**src/rtl/dcm_lock_supervisor_if.sv**
```systemverilog
// -----------------------------------------------------------------------------
// dcm_lock_supervisor_if
//
// Groups the control/status signals of the DCM lock supervisor. The clock and
// asynchronous reset stay plain ports on the supervisor itself.
//
//   enable_i       level enable; 0 parks the supervisor in IDLE
//   locked_i       asynchronous qualified lock flag from the clock stage
//   timeout_i      lock-wait timeout in clock cycles, 0 = wait forever
//   max_retries_i  extra reset attempts allowed after the first
//   force_reset_i  single-cycle pulse, restart the reset sequence
//   clear_count_i  single-cycle pulse, clear the loss counter
//   dcm_reset_o    registered reset to the DCM
//   locked_o       high only in LOCKED
//   fail_o         high only in FAILED
//   loss_count_o   saturating lock-loss event count
//   retry_count_o  retries consumed in the current sequence
//   state_o        IDLE=0 RESET=1 WAIT=2 LOCKED=3 FAILED=4
//
// slave  : supervisor side
// master : register interface / controller side
// -----------------------------------------------------------------------------
interface dcm_lock_supervisor_if;
    logic        enable_i;
    logic        locked_i;
    logic [15:0] timeout_i;
    logic [3:0]  max_retries_i;
    logic        force_reset_i;
    logic        clear_count_i;
    logic        dcm_reset_o;
    logic        locked_o;
    logic        fail_o;
    logic [7:0]  loss_count_o;
    logic [3:0]  retry_count_o;
    logic [2:0]  state_o;

    modport slave (
        input  enable_i, locked_i, timeout_i, max_retries_i,
               force_reset_i, clear_count_i,
        output dcm_reset_o, locked_o, fail_o, loss_count_o,
               retry_count_o, state_o
    );

    modport master (
        output enable_i, locked_i, timeout_i, max_retries_i,
               force_reset_i, clear_count_i,
        input  dcm_reset_o, locked_o, fail_o, loss_count_o,
               retry_count_o, state_o
    );
endinterface

```
**src/rtl/dcm_lock_supervisor.sv**
```systemverilog
// -----------------------------------------------------------------------------
// dcm_lock_supervisor
//
// Supervises a DCM lock flag: issues timed reset pulses, waits for a filtered
// lock with a programmable timeout, retries up to a programmable limit, then
// flags a hard failure. While locked it debounces lock loss, counts loss
// events and restarts the reset sequence.
//
// Ports:
//   clk_i      supervisor clock, free-running, independent of the DCM
//   reset_n_i  asynchronous active-low reset
//   sup        dcm_lock_supervisor_if.slave (control inputs, status outputs)
//
// Parameters:
//   RESET_CYCLES  cycles dcm_reset_o is held per attempt (>= 1)
//   LOCK_FILTER   consecutive samples needed to accept a lock change (>= 1)
// -----------------------------------------------------------------------------
module dcm_lock_supervisor #(
    parameter int RESET_CYCLES = 16,
    parameter int LOCK_FILTER  = 4
) (
    input  logic                   clk_i,
    input  logic                   reset_n_i,
    dcm_lock_supervisor_if.slave   sup
);

    localparam int RC_W = (RESET_CYCLES > 1) ? $clog2(RESET_CYCLES + 1) : 1;
    localparam int LF_W = (LOCK_FILTER > 1) ? $clog2(LOCK_FILTER + 1) : 1;
    localparam logic [RC_W-1:0] RC_LAST = RC_W'(RESET_CYCLES - 1);
    localparam logic [LF_W-1:0] LF_LAST = LF_W'(LOCK_FILTER - 1);

    typedef enum logic [2:0] {
        ST_IDLE   = 3'd0,
        ST_RESET  = 3'd1,
        ST_WAIT   = 3'd2,
        ST_LOCKED = 3'd3,
        ST_FAILED = 3'd4
    } state_t;

    state_t            state_q, state_d;
    logic [3:0]        retry_q, retry_d;
    logic [RC_W-1:0]   rst_cnt_q, rst_cnt_d;
    logic [15:0]       to_cnt_q, to_cnt_d;
    logic [7:0]        loss_q;
    logic              loss_evt;
    logic              timed_out;
    logic              dcm_reset_q, locked_q, fail_q;

    logic              sync_p0, sync_p1;
    logic              lk_acc;
    logic [LF_W-1:0]   filt_cnt;

    // Synchronizer and lock filter. Both are held cleared while the DCM is
    // idle or in reset, so every WAIT starts from "not locked" and a lock
    // must be seen fresh through the full synchronizer + filter path.
    always_ff @(posedge clk_i or negedge reset_n_i) begin
        if (!reset_n_i) begin
            sync_p0  <= 1'b0;
            sync_p1  <= 1'b0;
            lk_acc   <= 1'b0;
            filt_cnt <= '0;
        end else if (state_q == ST_IDLE || state_q == ST_RESET) begin
            sync_p0  <= 1'b0;
            sync_p1  <= 1'b0;
            lk_acc   <= 1'b0;
            filt_cnt <= '0;
        end else begin
            sync_p0 <= sup.locked_i;
            sync_p1 <= sync_p0;
            if (sync_p1 == lk_acc) begin
                filt_cnt <= '0;
            end else if (filt_cnt == LF_LAST) begin
                lk_acc   <= sync_p1;
                filt_cnt <= '0;
            end else begin
                filt_cnt <= filt_cnt + 1'b1;
            end
        end
    end

    // to_cnt_q holds the number of WAIT cycles already completed.
    assign timed_out = ({1'b0, to_cnt_q} + 17'd1) >= {1'b0, sup.timeout_i};

    always_comb begin
        state_d   = state_q;
        retry_d   = retry_q;
        rst_cnt_d = '0;
        to_cnt_d  = '0;
        loss_evt  = 1'b0;
        if (!sup.enable_i) begin
            state_d = ST_IDLE;
            retry_d = '0;
        end else if (sup.force_reset_i && state_q != ST_IDLE) begin
            state_d = ST_RESET;
            retry_d = '0;
        end else begin
            case (state_q)
                ST_IDLE: begin
                    state_d = ST_RESET;
                    retry_d = '0;
                end
                ST_RESET: begin
                    if (rst_cnt_q == RC_LAST) begin
                        state_d = ST_WAIT;
                    end else begin
                        rst_cnt_d = rst_cnt_q + 1'b1;
                    end
                end
                ST_WAIT: begin
                    if (lk_acc) begin
                        state_d = ST_LOCKED;
                        retry_d = '0;
                    end else if (sup.timeout_i != 16'd0 && timed_out) begin
                        if (retry_q >= sup.max_retries_i) begin
                            state_d = ST_FAILED;
                        end else begin
                            state_d = ST_RESET;
                            retry_d = retry_q + 1'b1;
                        end
                    end else begin
                        // saturate rather than wrap during an endless wait
                        to_cnt_d = (to_cnt_q == 16'hFFFF) ? to_cnt_q : to_cnt_q + 16'd1;
                    end
                end
                ST_LOCKED: begin
                    if (!lk_acc) begin
                        loss_evt = 1'b1;
                        state_d  = ST_RESET;
                        retry_d  = '0;
                    end
                end
                ST_FAILED: begin
                    state_d = ST_FAILED;
                end
                default: begin
                    state_d = ST_IDLE;
                    retry_d = '0;
                end
            endcase
        end
    end

    // Status outputs are registered from the next state so they line up with
    // state_q in the cycle after each transition.
    always_ff @(posedge clk_i or negedge reset_n_i) begin
        if (!reset_n_i) begin
            state_q     <= ST_IDLE;
            retry_q     <= '0;
            rst_cnt_q   <= '0;
            to_cnt_q    <= '0;
            loss_q      <= '0;
            dcm_reset_q <= 1'b0;
            locked_q    <= 1'b0;
            fail_q      <= 1'b0;
        end else begin
            state_q     <= state_d;
            retry_q     <= retry_d;
            rst_cnt_q   <= rst_cnt_d;
            to_cnt_q    <= to_cnt_d;
            dcm_reset_q <= (state_d == ST_RESET);
            locked_q    <= (state_d == ST_LOCKED);
            fail_q      <= (state_d == ST_FAILED);
            // a clear coinciding with a loss still records that loss
            if (sup.clear_count_i) begin
                loss_q <= {7'd0, loss_evt};
            end else if (loss_evt && loss_q != 8'hFF) begin
                loss_q <= loss_q + 8'd1;
            end
        end
    end

    assign sup.dcm_reset_o   = dcm_reset_q;
    assign sup.locked_o      = locked_q;
    assign sup.fail_o        = fail_q;
    assign sup.loss_count_o  = loss_q;
    assign sup.retry_count_o = retry_q;
    assign sup.state_o       = state_q;

endmodule
```
**src/flat_wrapper.sv**
```systemverilog
// flat-port wrapper written by rule: the top's interface ports become plain ports
module dcm_lock_supervisor_flat 
#(
    parameter int RESET_CYCLES = 16,
    parameter int LOCK_FILTER  = 4
)
  (clk_i, reset_n_i, sup_enable_i, sup_locked_i, sup_timeout_i, sup_max_retries_i, sup_force_reset_i, sup_clear_count_i, sup_dcm_reset_o, sup_locked_o, sup_fail_o, sup_loss_count_o, sup_retry_count_o, sup_state_o);
  dcm_lock_supervisor_if sup_i ();
  input  logic clk_i;
  input  logic reset_n_i;
  input wire logic [$bits(sup_i.enable_i)-1:0] sup_enable_i;
  input wire logic [$bits(sup_i.locked_i)-1:0] sup_locked_i;
  input wire logic [$bits(sup_i.timeout_i)-1:0] sup_timeout_i;
  input wire logic [$bits(sup_i.max_retries_i)-1:0] sup_max_retries_i;
  input wire logic [$bits(sup_i.force_reset_i)-1:0] sup_force_reset_i;
  input wire logic [$bits(sup_i.clear_count_i)-1:0] sup_clear_count_i;
  output wire logic [$bits(sup_i.dcm_reset_o)-1:0] sup_dcm_reset_o;
  output wire logic [$bits(sup_i.locked_o)-1:0] sup_locked_o;
  output wire logic [$bits(sup_i.fail_o)-1:0] sup_fail_o;
  output wire logic [$bits(sup_i.loss_count_o)-1:0] sup_loss_count_o;
  output wire logic [$bits(sup_i.retry_count_o)-1:0] sup_retry_count_o;
  output wire logic [$bits(sup_i.state_o)-1:0] sup_state_o;
  assign sup_i.enable_i = sup_enable_i;
  assign sup_i.locked_i = sup_locked_i;
  assign sup_i.timeout_i = sup_timeout_i;
  assign sup_i.max_retries_i = sup_max_retries_i;
  assign sup_i.force_reset_i = sup_force_reset_i;
  assign sup_i.clear_count_i = sup_clear_count_i;
  assign sup_dcm_reset_o = sup_i.dcm_reset_o;
  assign sup_locked_o = sup_i.locked_o;
  assign sup_fail_o = sup_i.fail_o;
  assign sup_loss_count_o = sup_i.loss_count_o;
  assign sup_retry_count_o = sup_i.retry_count_o;
  assign sup_state_o = sup_i.state_o;
  dcm_lock_supervisor #(.RESET_CYCLES(RESET_CYCLES), .LOCK_FILTER(LOCK_FILTER)) u_core (.clk_i(clk_i), .reset_n_i(reset_n_i), .sup(sup_i));
endmodule
```
**config.mk**
```make
export PLATFORM = ihp-sg13g2
export DESIGN_NAME = dcm_lock_supervisor_flat
export DESIGN_NICKNAME = d
export VERILOG_FILES = /design/src/rtl/dcm_lock_supervisor_if.sv /design/src/rtl/dcm_lock_supervisor.sv /design/src/flat_wrapper.sv
export SDC_FILE = /design/constraint.sdc
export NUM_CORES = 1
export LEC_CHECK = 0
export ABC_AREA = 1
export BUFFER_PORTS_ARGS = -buffer_cell sg13g2_buf_2
export CORE_MARGIN = 22
export CORE_UTILIZATION = 56
export CTS_CLUSTER_DIAMETER = 150
export DETAILED_ROUTE_END_ITERATION = 7
export MAX_ROUTING_LAYER = Metal4
export PLACE_DENSITY = 0.81
export SETUP_SLACK_MARGIN = 0.1
export SYNTH_ARGS = -nofsm -noshare
export SYNTH_HDL_FRONTEND = slang
export SYNTH_SLANG_ARGS = --single-unit
```
**constraint.sdc**
```tcl
create_clock -name clk_i -period 2.71 [get_ports clk_i]
set_input_delay 0.271 -clock clk_i [delete_from_list [all_inputs] [get_ports clk_i]]
set_output_delay 0.271 -clock clk_i [all_outputs]
set_load 0.01 [all_outputs]
```
# [After elaboration in Yosys (flattened, before gate mapping)]
# Index checks and enable logic that the tools add are counted.
[totals] input_bits=26 ff_bits=45 wordCells=89 output_inout_bits=18
[classes] n_reduce_logical=12 n_addsub=6 muxes=39 n_eq_ne=18 n_lt_le_gt_ge=2
[ops] cell="16-bit two-way mux" count=6
[ops] cell="3-bit two-way mux" count=10
[ops] cell="4-bit two-way mux" count=6
[ops] cell="5-bit two-way mux" count=4
[ops] cell="16-bit by 1-bit adder with 17-bit output (second input constant)" count=1
[ops] cell="17-bit by 16-bit >= comparator with 1-bit output" count=1
[ops] cell="16-bit by 1-bit adder with 16-bit output (second input constant)" count=1
[ops] cell="16-bit equality test (second input constant)" count=1
[ops] cell="8-bit two-way mux" count=2
[ops] cell="16-bit nonzero test" count=1
[ops] cell="3-bit case mux with 5 select lines" count=1
[ops] cell="3-bit by 2-bit equality test with 1-bit output (second input constant)" count=4
[ops] cell="4-bit case mux with 3 select lines" count=1
[ops] cell="1-bit two-way mux" count=9
[ops] cell="8-bit by 1-bit adder with 8-bit output (second input constant)" count=1
[ops] cell="8-bit != test (second input constant)" count=1
[ops] cell="3-bit by 1-bit equality test with 1-bit output (second input constant)" count=2
[ops] cell="3-bit equality test (second input constant)" count=2
[ops] cell="6-bit by 3-bit != test with 1-bit output (second input constant)" count=1
[ops] cell="5-bit by 1-bit adder with 5-bit output (second input constant)" count=1
[ops] cell="5-bit by 4-bit equality test with 1-bit output (second input constant)" count=1
[ops] cell="5-bit by 2-bit != test with 1-bit output (second input constant)" count=1
[ops] cell="5-bit by 3-bit != test with 1-bit output (second input constant)" count=1
[ops] cell="4-bit by 1-bit adder with 4-bit output (second input constant)" count=1
[ops] cell="other kinds (14)" count=17

# [Depth between registers and ports, before layout]
# Gate-level depths: netlist of run 1.
[depth] depth_word=9 ltp_mapped=27 depth_no_buf=27

# [Least setup slack after synthesis of run 1]
# OpenSTA, ideal clock, no wires.
[synth_timing] path_kind="flip-flop to flip-flop" from="reg u_core.to_cnt_q[0]" to="reg u_core.to_cnt_q[10]" period_less_slack_ps=2085 required_ps=2586 t_arrival_ps=1961 path_stages_with_launch=19 setup_time_ps=124 n_path_buf=2 path_slack_ps=625 cell_sequence="dfrbpq_1 nand2_2 nor2b_2 nand3_1 nor2_2 nand4_1 nor2_2 nand3_1 nand3b_1 xnor2_1 nor2_2 nor2_1 nand2_1 nand2_2 nand2_2 a21o_1 buf_2 buf_2 a21oi_1"
[synth_via] elab_chain_cells=8 word_cells_on_any_way=12 cone_classes="2 x add/sub; 1 x order compare; 2 x eq/ne; 6 x mux; 1 x reduce/logical"
[synth_lines] item="start: declaration" line="dcm_lock_supervisor.sv:43" text="logic [15:0] to_cnt_q, to_cnt_d;"
[synth_lines] item="start signal: assignment" line="dcm_lock_supervisor.sv:159" text="to_cnt_q <= to_cnt_d;"
[synth_lines] item="16-bit by 1-bit adder with 17-bit output" line="dcm_lock_supervisor.sv:82" text="assign timed_out = ({1'b0, to_cnt_q} + 17'd1) >= {1'b0, sup.timeout_i};"
[synth_lines] item="17-bit by 16-bit >= comparator with 1-bit output" line="dcm_lock_supervisor.sv:82"
[synth_lines] item="1-bit logical AND" line="dcm_lock_supervisor.sv:113" text="end else if (sup.timeout_i != 16'd0 && timed_out) begin"
[synth_lines] item="16-bit two-way mux" line="dcm_lock_supervisor.sv:113"
[synth_lines] item="16-bit two-way mux" line="dcm_lock_supervisor.sv:110" text="if (lk_acc) begin"
[synth_lines] item="16-bit two-way mux" line="dcm_lock_supervisor.sv:97" text="case (state_q)"
[synth_lines] item="16-bit two-way mux" line="dcm_lock_supervisor.sv:93" text="end else if (sup.force_reset_i && state_q != ST_IDLE) begin"
[synth_lines] item="16-bit two-way mux" line="dcm_lock_supervisor.sv:90" text="if (!sup.enable_i) begin"
# Several ways; a longest one is shown, not always the timed one. The select of a mux whose other input is x is not followed.
# A chain may end at the register's enable or synchronous reset.

# [Final worst setup path of run 1]
[layout_timing] from="reg u_core.to_cnt_q[0]" to="reg u_core.retry_q[0], in the netlist u_core.sup.retry_count_o[0]"
[layout_via] elab_chain_cells=5
[layout_lines] item="16-bit by 1-bit adder with 17-bit output" line="dcm_lock_supervisor.sv:82"
[layout_lines] item="17-bit by 16-bit >= comparator with 1-bit output" line="dcm_lock_supervisor.sv:82"
[layout_lines] item="1-bit logical AND" line="dcm_lock_supervisor.sv:113"
[layout_lines] item="5-bit by 2-bit != test with 1-bit output (no line)"
[layout_lines] item="4-bit AND reduction (no line)"
[layout_lines] item="end signal: assignment" line="dcm_lock_supervisor.sv:157" text="retry_q <= retry_d;"
[layout_lines] item="end: declaration" line="dcm_lock_supervisor.sv:41" text="logic [3:0] retry_q, retry_d;"
# No other way between the ends.

==> flow_summary_export.csv, run 1 <==
group,metric,value,unit
synth,synth_fp_nets,329,
setup_path,cp-start-kind,"flop",
placement,dp_cells,352,
clocking,root_buffer,"buf_4",
synth,netlist_instances,303,
detailed_routing,drt_pre_antenna_iters,4,
timing,worst_pin_slew,0.296,ns
setup_path,r2r-end,"u_core.sup.retry_count_o[0]$_DFFE_PN0P_",
setup_path,r2r_slack,0.39,ns
placement,dp_hpwl,6050,um
die,die_h,132,um
timing,fin_tns_setup,0,ns
clocking,numCtsBuffers,9,
synth,yosys.area.top_type_share,49.9,%
global_route,overflow,0,
layout,final_area,4910,um^2
clocking,cts_buffer_depth,2,
status,status,"finished clean",
layout,antennaDiodeCount,0,
setup_path,cp.arrival,2.43,ns
timing,setup_ws,0.389,ns
synth,ys_warn_count,1,
timing,drv_fanout,0,
pwr,irDropWorstVdd,3090,uV
layout,drive_gt1_share,17.5,%
clocking,cts_tree,"built",
synth,synth_most_common_cell,"nand2_1",
worst_hold_path,min_to,"u_core.sup.loss_count_o[4]$_DFFE_PN0P_",
synth,ys.flop_type,"dfrbpq_1",
worst_hold_path,min_path_type,"in -> reg",
detailed_routing,drtIter0Drc,123,
die,rows,23,
placement,dpl_cell_area,4750,um^2
die,start_util,56.8,%
layout,synthToLayoutAreaGrowth,13.7,%
setup_path,worstPathRequired,2.82,ns
layout,fin_cells,366,
detailed_routing,routedWlPerCell,20.1,um
layout,final_nets,390,
worst_hold_path,whs_path_depth,2,
pwr,p_leak,185,nW
synth,yosysUniqueCellTypes,24,
setup_path,end_kind,"flop",
die,die_area,17400,um^2
timing,setup_viol,0,
synth,yosys.area.top_type,"dfrbpq_1",
synth,synth_area_leaders,"dfrbpq_1, nand2_1, nor2_1",
timing,hold_viol,0,
setup_path,reg2reg_from,"u_core.to_cnt_q[0]$_DFFE_PN0P_",
setup_path,ff2ff_path_depth,17,
global_route,antenna_found_initial,0,
pwr,power.density,243,nW/um^2
clocking,clock_sinks,44,
synth,ys_ff_latch,44,
detailed_routing,via_per_inst,5.68,
timing,slew_headroom,88.2,%
synth,ys_seq_area_share,49.9,%
detailed_routing,drc,0,
setup_path,crit_fanout,5,
synth,syn_area,4320,um^2
clocking,clk_pin_slew,0.04,ns
job,drv_cap,0,
detailed_routing,antenna_left,0,
placement,portBuffers,43,
detailed_routing,num_vias,2079,
die,ios,44,
clocking,cts_hold_buf,0,
timing,min_period_over_period,85.6,%
placement,gp_congestion,0.632,
clocking,htreeDepth,3,
timing,skew,0.00473,ns
timing,timing.fmax,0.431,GHz
synth,avgSynthCellArea,14.2,um^2
die,tapCellCount,0,
global_route,grt_pass1_wl,12200,um
placement,pre_cts_slack,0.417,ns
global_route,grt_max_degree,9,
die,core,7600,um^2
setup_path,crit_type,"reg -> reg",
timing,final-max-slew-violation-count,0,
synth,yosys-top-cells-count,"nand2_1, dfrbpq_1, nor2_1, inv_1, a21oi_1",
detailed_routing,wl,7360,um
timing,finalCriticalPeriod,2.32,ns
global_route,grtUsageTotal,8.59,%
clocking,clk_latency,0.22,ns
timing,fin_hold_ws,0.169,ns
die,die_x,132,um
timing,rsz0062_at_grt,"no",
worst_hold_path,hold_start,"sup_clear_count_i",
global_route,grt_pass1_vias,2159,
==> stage by stage <==
step,power [mW],utilization [%]
2_1_floorplan,0.907,-
3_3_place_gp,0.937,62.5
5_1_grt,1.23,64.6
4_1_cts,1.20,64.5
3_5_place_dp,0.938,62.5
6_report,1.19,64.6
==> power breakdown <==
| part | switching, mW | internal [mW] |
|---|---|---|
| logic | 0.0277 | 0.0187 |
| registers | 0.00177 | 0.878 |
| clock network | 0.140 | 0.126 |
| total | 0.169 | 1.02 |
==> cell usage in the layout, fill, tap and decap left out, types with 2 or more instances in the layout <==
cell type,instances
nor3_1,18
o21ai_1,7
nor2b_2,2
inv_1,41
nand3_1,11
xnor2_1,8
dfrbpq_1,44
xor2_1,2
nand2_1,54
a21oi_1,27
nor4_1,4
buf_4,9
nor2b_1,8
buf_2,43
nor2_2,4
nand4_1,4
a22oi_1,8
buf_1,12
nand2b_1,8
nor2_1,41
nand3b_1,2
nand2_2,6
==> layer usage <==
| layer | wire [um] | share of wire, % | GRT usage [%] | vias up |
|---|---|---|---|---|
| Metal1 | - | - | - | 1142 |
| Metal2 | 4120 | 56 | 16.6 | 897 |
| Metal3 | 3010 | 41 | 9.05 | 40 |
| Metal4 | 231 | 3.1 | 0 | 0 |
| Metal5 | 0 | 0 | - | - |
==> flip-flops by register name, indices dropped and copies added, names as in the netlist <==
name	count
u_core.sync_p0	1
u_core.sup.locked_o	1
u_core.rst_cnt_q	5
u_core.sup.state_o	3
u_core.lk_acc	1
u_core.sup.dcm_reset_o	1
u_core.filt_cnt	3
u_core.sup.loss_count_o	8
u_core.to_cnt_q	16
u_core.sync_p1	1
u_core.sup.retry_count_o	4
==> cells by family after synthesis <==
family / Yosys count / share of synthesized area (%)
compound gates: 43 / 9.45
xor+xnor: 10 / 3.36
buf+inv: 42 / 5.59
flops: 44 / 49.9
simple gates: 164 / 31.7
==> worst max-delay path by stage <==
stage / from / endpoint
floorplan: u_core.to_cnt_q[0]$_DFFE_PN0P_ / u_core.to_cnt_q[10]$_DFFE_PN0P_
CTS: u_core.to_cnt_q[0]$_DFFE_PN0P_ / u_core.sup.retry_count_o[0]$_DFFE_PN0P_
global route: u_core.to_cnt_q[0]$_DFFE_PN0P_ / u_core.sup.retry_count_o[2]$_DFFE_PN0P_
global placement: u_core.to_cnt_q[0]$_DFFE_PN0P_ / u_core.sup.retry_count_o[0]$_DFFE_PN0P_
finish: u_core.to_cnt_q[0]$_DFFE_PN0P_ / u_core.sup.retry_count_o[0]$_DFFE_PN0P_
detailed placement: u_core.to_cnt_q[0]$_DFFE_PN0P_ / u_core.sup.retry_count_o[0]$_DFFE_PN0P_
==> area by class of cell <==
| class | count | area, um^2 |
|---|---|---|
| fill | 414 | 2690 |
| sequential | 44 | 2160 |
| multi-input combinational | 217 | 1920 |
| timing repair buffer | 55 | 477 |
| inverter | 37 | 201 |
| clock buffer | 9 | 131 |
| clock inverter | 4 | 21.8 |
==> critical path, cell delays in order (launching register included) <==
cell	delay [ns]
dfrbpq_1	0.24
nand2_2	0.10
nor2b_2	0.08
nand3_1	0.14
nor2_2	0.10
nand4_1	0.17
nor2_2	0.12
nand3_1	0.18
nand3b_1	0.21
xnor2_1	0.17
nor2_2	0.06
nor2_1	0.04
nand2_1	0.05
nand2_2	0.05
nand2_2	0.05
nand4_1	0.21
o21ai_1	0.14
and2_1	0.10
==> repair_timing <==
action	4_1_cts	5_1_grt
setup buffers	0	1
hold endpoints to repair	0	0
gates resized for setup	0	0
endpoints found under the setup margin	0	1
Power figures use the tool's default switching activity.
==> run 2, diff against run 1 <==
- PLACE_DENSITY: 0.81 -> 0.9
==> flow_summary_export.csv, run 2 (synthesis results as in run 1) <==
group,metric,value,unit
clocking,numCtsBuffers,9,
timing,hold_viol,0,
detailed_routing,drc,0,
timing,fin_tns_setup,0,ns
layout,top_register,"u_core.to_cnt_q",
clocking,clock_sinks,44,
placement,portBuffers,43,
global_route,antenna_found_initial,0,
setup_path,end_kind,"flop",
detailed_routing,via_per_inst,5.95,
detailed_routing,drtIter0Drc,160,
layout,antennaDiodeCount,0,
clocking,clk_pin_slew,0.05,ns
global_route,overflow,0,
timing,slew_headroom,88.2,%
clocking,clk_latency,0.22,ns
timing,timing.fmax,0.409,GHz
timing,skew,0.00557,ns
die,die_x,132,um
layout,synthToLayoutAreaGrowth,14.2,%
global_route,grtUsageTotal,8.87,%
clocking,cts_hold_buf,0,
die,die_h,132,um
timing,finalCriticalPeriod,2.44,ns
layout,fillCellCount,393,
detailed_routing,antenna_left,0,
worst_hold_path,min_path_type,"in -> reg",
layout,largest_reg_flops,16,
detailed_routing,wl,8080,um
global_route,grt_pass1_wl,12600,um
detailed_routing,drt_pre_antenna_iters,4,
setup_path,cp.arrival,2.54,ns
timing,final-max-slew-violation-count,0,
setup_path,worstPathRequired,2.81,ns
layout,multi_input_area,1920,um^2
layout,ff_latch_area,2160,um^2
setup_path,crit_fanout,8,
timing,setup_viol,0,
layout,drive_gt1_share,17.6,%
layout,final_common_cell,"nand2_1",
detailed_routing,routedWlPerCell,21.9,um
placement,dp_hpwl,6350,um
timing,drv_fanout,0,
die,die_area,17400,um^2
clocking,htreeDepth,3,
pwr,irDropWorstVdd,2240,uV
timing,worst_pin_slew,0.297,ns
global_route,grt_max_degree,9,
layout,layout_common_cells,"nand2_1, buf_2, dfrbpq_1",
detailed_routing,num_vias,2197,
status,status,"finished clean",
setup_path,cp-start-kind,"flop",
clocking,cts_buffer_depth,2,
pwr,p_leak,189,nW
pwr,power.density,242,nW/um^2
die,core,7600,um^2
setup_path,crit_type,"reg -> reg",
die,ios,44,
placement,gp_congestion,0.636,
clocking,cts_tree,"built",
clocking,root_buffer,"buf_4",
timing,rsz0062_at_grt,"no",
die,tapCellCount,0,
global_route,grt_pass1_vias,2100,
die,start_util,56.8,%
job,drv_cap,0,
layout,final_nets,393,
die,rows,23,
pwr,finalPower,1.20,mW
timing,min_period_over_period,90.2,%
[run 2: what timing repair did]
action                     in CTS  in global routing
setup buffers                   0                  4
gates resized for setup         0                  1
setup endpoints to repair       0                 19
[run 2: stage by stage]
step           util (%)  area [um^2]  cells  setup WS (ns)  hold slack, ns
5_1_grt            64.9         4930    369         0.0397           0.174
2_1_floorplan         -         4320    303          0.625           0.246
4_1_cts            64.5         4900    365          0.271           0.187
3_5_place_dp       62.5         4750    352          0.318           0.253
3_3_place_gp       62.5         4750    352          0.489           0.249
6_report           64.9         4930    369          0.266           0.197
[run 2: path summary, 6_finish.rpt]
path                       depth (start not counted)  slack [ns]                                endpoint                            from
setup / recovery                                  17        0.27          u_core.to_cnt_q[5]$_DFFE_PN0P_  u_core.to_cnt_q[0]$_DFFE_PN0P_
hold / removal                                     2        0.20  u_core.sup.loss_count_o[7]$_DFFE_PN0P_               sup_clear_count_i
setup reg to reg                                  17        0.27          u_core.to_cnt_q[5]$_DFFE_PN0P_  u_core.to_cnt_q[0]$_DFFE_PN0P_
hold reg to reg                                    1        0.27                u_core.sync_p1$_DFF_PN0_        u_core.sync_p0$_DFF_PN0_
max in group asynchronous                          4        1.73         u_core.to_cnt_q[13]$_DFFE_PN0P_                       reset_n_i
min in group asynchronous                          1        0.25           u_core.rst_cnt_q[4]$_DFF_PN0_                       reset_n_i
[run 2: routing by layer]
layer	GRT usage (%)	part of all wire, %	vias up	routed length [um]
Metal5	-	0	-	0
Metal4	0	3.8	0	307
Metal3	8.91	39	64	3160
Metal2	17.7	57	985	4610
Metal1	-	-	1148	-
[run 2: power breakdown]
part	internal [mW]	switching, mW	total, mW
registers	0.878	0.00200	0.880
logic	0.0187	0.0282	0.0470
clock network	0.126	0.141	0.268
total	1.02	0.172	1.20
[run 2: worst max-delay path, cell delays in order, from the launching register on]
cell	delay, ns
dfrbpq_1	0.24
nand2_2	0.10
nor2b_2	0.08
nand3_1	0.13
nor2_2	0.10
nand4_1	0.23
nor2_2	0.14
nand3_1	0.17
nand3b_1	0.22
xnor2_1	0.18
nor2_2	0.06
nor2_1	0.08
nand2_1	0.08
nand2_2	0.04
nand2_2	0.06
a21o_1	0.17
buf_2	0.14
a21oi_1	0.09
[run 2: area by class of cell]
type | count | share of cell area, %
Clock buffer | 9 | 2.65
Clock inverter | 4 | 0.442
Inverter | 37 | 4.09
Multi-Input combinational cell | 217 | 38.9
Sequential cell | 44 | 43.7
Timing Repair Buffer | 58 | 10.2
==> run 3, diff against run 2 <==
- RECOVER_POWER: not set -> 25
==> flow_summary_export.csv, run 3 (synthesis results as in run 1) <==
group,metric,value,unit
status,status,"finished clean",
layout,final_area,4930,um^2
clocking,cts_tree,"built",
detailed_routing,via_per_inst,5.95,
clocking,root_buffer,"buf_4",
timing,finalCriticalPeriod,2.44,ns
clocking,numCtsBuffers,9,
placement,dpl_cell_area,4750,um^2
timing,worst_pin_slew,0.297,ns
clocking,clk_pin_slew,0.05,ns
pwr,finalPower,1.20,mW
detailed_routing,wl_metal3,3160,um
setup_path,worstPathRequired,2.81,ns
die,tapCellCount,0,
timing,setup_ws,0.266,ns
pwr,power.internal,1.02,mW
setup_path,cp-start-kind,"flop",
die,die_x,132,um
setup_path,crit_fanout,8,
timing,rsz0062_at_grt,"no",
layout,fillCellCount,393,
global_route,grtUsageTotal,8.87,%
placement,pre_cts_slack,0.318,ns
pwr,power.net_switching,0.172,mW
layout,multi_input_area,1920,um^2
pwr,p_leak,189,nW
setup_path,cpPeakStageDelay,0.24,ns
timing,timing.fmax,0.409,GHz
placement,portBuffers,43,
worst_hold_path,min_path_type,"in -> reg",
global_route,antenna_found_initial,0,
detailed_routing,wirelength_metal2,4610,um
layout,drive_gt1_share,17.3,%
timing,final-max-slew-violation-count,0,
layout,layout_common_cells,"nand2_1, dfrbpq_1, buf_2",
job,drv_cap,0,
layout,antennaDiodeCount,0,
timing,fin_tns_setup,0,ns
pwr,power.density,242,nW/um^2
detailed_routing,antenna_left,0,
timing,slew_headroom,88.2,%
die,rows,23,
timing,hold_viol,0,
clocking,clock_sinks,44,
die,start_util,56.8,%
detailed_routing,num_vias,2197,
clocking,htreeDepth,3,
timing,min_period_over_period,90.2,%
setup_path,critical_path.slowest_cell,"dfrbpq_1",
pwr,irDropWorstVdd,2240,uV
timing,drv_fanout,0,
timing,setup_viol,0,
setup_path,cp.arrival,2.54,ns
placement,dp_hpwl,6350,um
detailed_routing,drt_pre_antenna_iters,4,
layout,fin_util,64.9,%
pwr,switching_share,14.4,%
layout,ff_latch_area,2160,um^2
layout,final_common_cell,"nand2_1",
layout,top_register,"u_core.to_cnt_q",
die,ios,44,
timing,skew,0.00557,ns
global_route,overflow,0,
global_route,grt_pass1_wl,12600,um
pwr,p_clk_share,22.4,%
die,core,7600,um^2
die,die_h,132,um
detailed_routing,drtIter0Drc,160,
layout,synthToLayoutAreaGrowth,14.2,%
global_route,grt_pass1_vias,2100,
setup_path,end_kind,"flop",
layout,largest_reg_flops,16,
layout,final_nets,393,
clocking,cts_hold_buf,0,
setup_path,worstPathCellList,"nand2_2, nor2b_2, nand3_1, nor2_2, nand4_1, nor2_2, nand3_1, nand3b_1, xnor2_1, nor2_2, nor2_1, nand2_1, nand2_2, nand2_2, a21o_1, buf_2, a21oi_1",
die,die_area,17400,um^2
pwr,p_seq_share,73.7,%
clocking,cts_buffer_depth,2,
pwr,p_comb_share,3.9,%
detailed_routing,routedWlPerCell,21.9,um
placement,gp_congestion,0.636,
setup_path,crit_type,"reg -> reg",
detailed_routing,drc,0,
global_route,grt_max_degree,9,
detailed_routing,wl,8080,um
detailed_routing,wl_metal4,307,um
clocking,clk_latency,0.22,ns
-- run 3: cell count changes in the layout (fill, tap and decap cells not counted) --
cell and change:
buf_1 +1, buf_2 -1
-- run 3: worst max-delay path: cells and delay by family, from the launching register on --
family,cells,cell delay (ns)
and+or+nand+nor,13,1.49
buffers and inverters,1,0.14
AOI/OAI and AO/OA,2,0.26
xor gates and xnor gates,1,0.18
DFF,1,0.24
-- run 3: path summary, 6_finish.rpt --
path | startpoint | endpoint | slack [ns] | depth (start not counted)
worst max register to register | u_core.to_cnt_q[0]$_DFFE_PN0P_ | u_core.to_cnt_q[5]$_DFFE_PN0P_ | 0.27 | 17
worst max-delay path | u_core.to_cnt_q[0]$_DFFE_PN0P_ | u_core.to_cnt_q[5]$_DFFE_PN0P_ | 0.27 | 17
max in group asynchronous | reset_n_i | u_core.to_cnt_q[13]$_DFFE_PN0P_ | 1.68 | 4
worst min register to register | u_core.sync_p0$_DFF_PN0_ | u_core.sync_p1$_DFF_PN0_ | 0.27 | 1
min in group asynchronous | reset_n_i | u_core.rst_cnt_q[4]$_DFF_PN0_ | 0.30 | 1
worst min-delay path | sup_clear_count_i | u_core.sup.loss_count_o[7]$_DFFE_PN0P_ | 0.20 | 2
-- run 3: layout make-up --
class / instances / share of cell area, %
multi-input cells: 217 / 39.0
inverters: 37 / 4.09
clock inverters: 4 / 0.442
clock buffers: 9 / 2.65
repair buffers: 58 / 10.1
flip-flops and latches: 44 / 43.7
-- run 3: power by group through the flow --
stage | clock network (mW) | registers (mW) | logic [mW]
detailed placement | 0 | 0.892 | 0.0467
finish | 0.268 | 0.880 | 0.0468
global route | 0.295 | 0.879 | 0.0515
CTS | 0.274 | 0.880 | 0.0468
floorplan | 0 | 0.892 | 0.0151
global placement | 0 | 0.891 | 0.0449
-- run 3: routing by layer --
metal   track usage (%)  part of all wire, %  vias up
Metal1                -                    -     1148
Metal2             17.7                   57      985
Metal3             8.91                   39       64
Metal4                0                  3.8        0
Metal5                -                    0        -
-- run 3: what timing repair did --
action                                  4_1_cts  5_1_grt
endpoints found under the setup margin        0       19
setup buffers                                 0        4
resized for setup                             0        1
-- run 3: through the flow --
step / instances / hold WS (ns)
finish: 369 / 0.197
global route: 369 / 0.174
CTS: 365 / 0.187
detailed placement: 352 / 0.253
global placement: 352 / 0.249
floorplan: 303 / 0.246
